==> config.mk <==
export PLATFORM = asap7
export DESIGN_NAME = fetch_queue
export DESIGN_NICKNAME = d
export VERILOG_FILES = /design/src/rtl/fetch_queue.sv
export SDC_FILE = /design/constraint.sdc
export NUM_CORES = 2
export LEC_CHECK = 0
export BUFFER_PORTS_ARGS = -buffer_cell BUFx2_ASAP7_75t_R
export CELL_PAD_IN_SITES_DETAIL_PLACEMENT = 0
export CELL_PAD_IN_SITES_GLOBAL_PLACEMENT = 1
export CORE_MARGIN = 2.5
export CORE_UTILIZATION = 50
export CORNER = TC
export CTS_BUF_LIST = BUFx8_ASAP7_75t_R
export DETAILED_ROUTE_END_ITERATION = 7
export PLACE_DENSITY_LB_ADDON = 0.3
export SETUP_SLACK_MARGIN = 15.0
export SYNTH_ARGS = -nofsm -noshare
export SYNTH_HDL_FRONTEND = slang
export SYNTH_SLANG_ARGS = --single-unit
export TNS_END_PERCENT = 50
==> constraint.sdc <==
# times in ps, capacitances in fF
create_clock -name clock -period 2120 [get_ports clock]
set_clock_uncertainty 15 [all_clocks]
set_input_delay 424 -clock clock [delete_from_list [all_inputs] [get_ports clock]]
set_output_delay 424 -clock clock [all_outputs]
set_load 10 [all_outputs]
==> src/rtl/fetch_queue.sv <==
// Circular instruction buffer between fetch and dispatch: in-order, N_WAY lanes per cycle, flushed on branch hazard.
// Optional conditional-branch predecode on the dispatch lanes is enabled by defining FETCH_QUEUE_PREDECODE_EN.
`ifndef N_WAY
`define N_WAY 2
`endif
`ifndef XLEN
`define XLEN 32
`endif

module fetch_queue #(
  parameter int DEPTH = 8
) (
  input  logic                              clock,
  input  logic                              reset,
  input  logic [`N_WAY-1:0]                 fetch_valid,
  input  logic [`N_WAY-1:0][31:0]           fetch_inst,
  input  logic [`N_WAY-1:0][`XLEN-1:0]      fetch_pc,
  output logic                              fetch_ready,
  input  logic [`N_WAY-1:0]                 dispatched,
  input  logic                              branch_haz,
  output logic [`N_WAY-1:0]                 dispatch_valid,
  output logic [`N_WAY-1:0][31:0]           dispatch_inst,
  output logic [`N_WAY-1:0][`XLEN-1:0]      dispatch_pc,
  output logic [`N_WAY-1:0][`XLEN-1:0]      dispatch_npc,
  output logic [`N_WAY-1:0]                 branch_inst,
  output logic [$clog2(DEPTH):0]            count
);

  localparam int NW = `N_WAY;
  localparam int AW = $clog2(DEPTH);
  localparam int PW = AW + 1;

  logic [PW-1:0]          head, tail;
  logic [PW-1:0]          n_in, n_out;
  logic                   run_in, run_out;
  logic [31:0]            mem_inst [DEPTH];
  logic [`XLEN-1:0]       mem_pc   [DEPTH];
  logic [NW-1:0][AW-1:0]  rd_idx, wr_idx;

  // The wrap bit makes tail - head distinguish full from empty.
  assign count       = tail - head;
  assign fetch_ready = (PW'(DEPTH) - count) >= PW'(NW);

  always_comb begin
    n_in    = '0;
    n_out   = '0;
    run_in  = 1'b1;
    run_out = 1'b1;
    for (int k = 0; k < NW; k++) begin
      if (run_in && fetch_valid[k]) n_in = n_in + 1'b1;
      else                          run_in = 1'b0;
      if (run_out && dispatched[k] && dispatch_valid[k]) n_out = n_out + 1'b1;
      else                                               run_out = 1'b0;
    end
  end

  always_comb begin
    rd_idx         = '0;
    wr_idx         = '0;
    dispatch_valid = '0;
    dispatch_inst  = '0;
    dispatch_pc    = '0;
    dispatch_npc   = '0;
    for (int i = 0; i < NW; i++) begin
      rd_idx[i]         = AW'(head + PW'(i));
      wr_idx[i]         = AW'(tail + PW'(i));
      dispatch_valid[i] = (count > PW'(i)) && !branch_haz;
      if (dispatch_valid[i]) begin
        dispatch_inst[i] = mem_inst[rd_idx[i]];
        dispatch_pc[i]   = mem_pc[rd_idx[i]];
        dispatch_npc[i]  = mem_pc[rd_idx[i]] + `XLEN'(4);
      end
    end
  end

`ifdef FETCH_QUEUE_PREDECODE_EN
  always_comb begin
    branch_inst = '0;
    for (int i = 0; i < NW; i++)
      branch_inst[i] = dispatch_valid[i] && (dispatch_inst[i][6:0] == 7'b1100011);
  end
`else
  assign branch_inst = '0;
`endif

  always_ff @(posedge clock or posedge reset) begin
    if (reset) begin
      head <= '0;
      tail <= '0;
      for (int d = 0; d < DEPTH; d++) begin
        mem_inst[d] <= '0;
        mem_pc[d]   <= '0;
      end
    end else if (branch_haz) begin
      head <= '0;
      tail <= '0;
    end else begin
      if (fetch_ready) begin
        for (int k = 0; k < NW; k++) begin
          if (PW'(k) < n_in) begin
            mem_inst[wr_idx[k]] <= fetch_inst[k];
            mem_pc[wr_idx[k]]   <= fetch_pc[k];
          end
        end
        tail <= tail + n_in;
      end
      head <= head + n_out;
    end
  end

endmodule

==> results.txt <==
Internal: 0.000917 W
CP endpoint: dispatch_inst[12]
Main synth FF type: DFFASRHQNx1
outcome: finished with violations
dpl hpwl: 10.7 mm
share of total power in combinational logic: 54.4%
clock tree buffer depth: 3
cts hold-fix bufs: 0
Sum Neg Setup Slack: 0 ps
worst reg2reg startpoint: head[1]
die footprint: 1440 sq um
crit path launch type: input pin
Yosys warnings: 1
Initial DRT Pass Iterations: 6
CTS Buf Count: 67
DRC Markers: 0
antenna viol nets, final: 0
Post-Route WL: 19.3 mm
Synth area leader: DFFASRHQNx1
failing checks: slew limit
WL M2: 5.60 mm
Sink Count: 520
fill count: 6,031
unique cell type count in the Yosys netlist: 47
GRT Residual Overflow: 0
sequential power share: 30.3%
FP Rows: 121
critical path peak fanout: 106
R2R Setup Slk: 1293 ps
GPL Wtd Cong: 0.600
CP Capture Type: output pin
Avg WL per Cell: 3.89 um
pin count of the biggest net entering global routing: 221
Slew headroom: -22.6%
M4 wire length: 4.20 mm
# nets final: 4,759
Setup Crit Path Kind: input pin to output pin
Max Transition Viols Final: 146
Reg clk slew, reported paths: 15 ps
ANT cells: 0
root buf cell: BUFx8
critical path data arrival time: 963 ps
syn_area_per_cell: 0.131 sq um
leakage power: 413 nW
post-CTS setup buffers: 0
core area: 1070 sq um
required time of the critical path: 1681 ps
vias in the first global route: 41,000
R2R depth: 11
Final Critical Period: 1402 ps
Die Span X: 37.9 um
Clk Latency, worst-skew pair: 94 ps
gr usage total: 15.2%
Initial Util: 50.5%
Die Y: 37.9 um
Worst VDD drop: 0.00157 V
fin area: 584 sq um
post-synthesis sequential area ratio: 36.4%
Setup-failing EPs final: 0
Initial DRC Count: 2,585
top cells by area, synth: DFFASRHQNx1 (36%), AO32x1 (14%), OA211x2 (6.6%)
total number of vias: 49,600
power share of the clock group: 15.3%
Max Clk Rate: 713 MHz
first-pass GRT wire length: 27.0 mm
max capacitance violation total: 0
Max H-tree Level: 3
Synth async-reset ratio: 100%
cells after synthesis: 4,131
Pwr per Cell Area: 2750 nW/um^2
synthesized flop and latch total: 520
CTS tree: built
port bufs: 333
Sw Pwr: 0.000686 W
# IOs: 336
M3 WL post-DR: 8.67 mm
first element of the critical path: branch_haz
Post-DP Area: 567 sq um
FF-to-FF End: head[0]
mapped cell area: 542 sq um
DR vias/cell: 9.97
part of the cycle the worst path needs: 66.1%
post-cts sizing count: 0
worst min path class: register to register
Slew @ Worst Pin: 392 ps
synthesis-to-layout area growth: 7.82%
min-delay src: mem_pc[9]
final hold vios: 0
top-area cell type share of the netlist area: 36.4%
switching share of power: 42.8%
RSZ-0062 raised after global routing: false
share of layout cells above drive strength 1: 28.6%
==> logic make-up (layout without fill, tap and decap cells) <==
logic type	after synthesis	count (layout)	share of synthesized area, %
compound gates	1718	1718	37.6
buf+inv	1038	1054	11.2
simple gates	816	816	13.6
flops	520	520	36.4
xor+xnor	36	36	1.07
other cells	2	522	0.0161
fa+ha+maj	1	1	0.0377
==> layout make-up <==
cell class                      count  area, sq um  share of cell area (%)
Clock buffer                       81         14.2                    2.43
Timing Repair Buffer              396         31.7                    5.42
Tie cell                          522         22.8                    3.91
Multi-Input combinational cell   2571          284                    48.6
Clock inverter                     32         1.63                   0.280
Tap cell                          303         8.84                    1.51
Inverter                          545         24.1                    4.12
Sequential cell                   520          197                    33.7
==> layout by cell type (no fill, tap or decap), types with 7 or more instances in the layout <==
| master | n |
|---|---|
| AND2x2 | 145 |
| AOI21x1 | 15 |
| OR2x2 | 8 |
| INVx4 | 7 |
| NAND3x1 | 13 |
| OR3x1 | 111 |
| BUFx6f | 14 |
| AND3x1 | 85 |
| XNOR2x2 | 22 |
| TIEHIx1 | 520 |
| AO221x1 | 228 |
| NOR2x1 | 43 |
| OAI21x1 | 16 |
| OR4x1 | 11 |
| AO211x2 | 11 |
| INVx1 | 562 |
| OA222x2 | 11 |
| AOI211x1 | 7 |
| AND4x1 | 20 |
| DFFASRHQNx1 | 520 |
| AO21x1 | 114 |
| AO22x1 | 13 |
| NAND2x1 | 357 |
| BUFx8 | 81 |
| AO32x1 | 660 |
| BUFx3 | 45 |
| XOR2x2 | 14 |
| OA211x2 | 307 |
| BUFx2 | 332 |
| OA21x2 | 307 |
| AOI221x1 | 11 |
==> state kept, by name, indices dropped and copies added (netlist names) <==
register  cells
head          4
mem_inst    256
mem_pc      256
tail          4
==> worst max-delay path, cell delays in order <==
cell and delay (ps):
BUFx2 22, INVx4 76, OAI21x1 85, INVx2 70, BUFx3 74, AND3x1 58
BUFx2 39
==> per-layer routing <==
metal  part of all wire, %  global-route usage, %  vias up
M2                      29                   34.7    26500
M7                   0.047                 0.0694        -
M3                      45                   29.0     6247
M5                     4.2                   3.88       14
M4                      22                   7.30      697
M6                   0.036                      0        2
M1                       -                      -    16100
==> metrics by stage <==
stage / hold slack [ps] / worst slack [ps] / instances / total power [W] / utilization (%)
2_1_floorplan: 51.3 / 228 / 4651 / 0.00122 / -
4_1_cts: 52.5 / 769 / 4968 / 0.00159 / 54.4
6_report: 52.5 / 718 / 4970 / 0.00160 / 54.5
5_1_grt: 54.6 / 712 / 4970 / 0.00165 / 54.5
3_5_place_dp: 52.8 / 769 / 4855 / 0.00135 / 52.9
3_3_place_gp: 52.4 / 778 / 4855 / 0.00134 / 52.9
==> cell usage after synthesis (all sizes together), types with 6 or more instances <==
library cell	n
AO21	114
AO22	13
XOR2	14
OA21	307
INV	545
AND5	6
OA222	11
AND3	86
OR4	11
OR5	6
NOR2	43
XNOR2	22
NAND2	358
BUF	493
OR3	113
OR2	8
AND2	146
AO221	228
NAND3	13
AOI221	11
NOR3	6
AOI211	7
AO32	660
AOI21	15
DFFASRHQN	520
OAI21	16
AND4	20
OA211	307
AO211	11
==> how the worst min path moves through the flow <==
stage | end | cells after the start
after global placement | mem_pc[26] | 2
final | mem_pc[9] | 2
after CTS | mem_pc[26] | 2
after detailed placement | mem_pc[26] | 2
after global routing | mem_pc[26] | 2
after floorplan | mem_pc[12] | 2
==> power by group through the flow <==
stage                     clock network [W]  registers (W)  logic (W)
after floorplan                           0       0.000487   0.000728
after global placement                    0       0.000489   0.000855
after detailed placement                  0       0.000491   0.000857
after CTS                          0.000243       0.000486   0.000860
after global routing               0.000254       0.000492   0.000901
final                              0.000245       0.000486   0.000873
No activity file was read; power rests on OpenSTA's default activity.
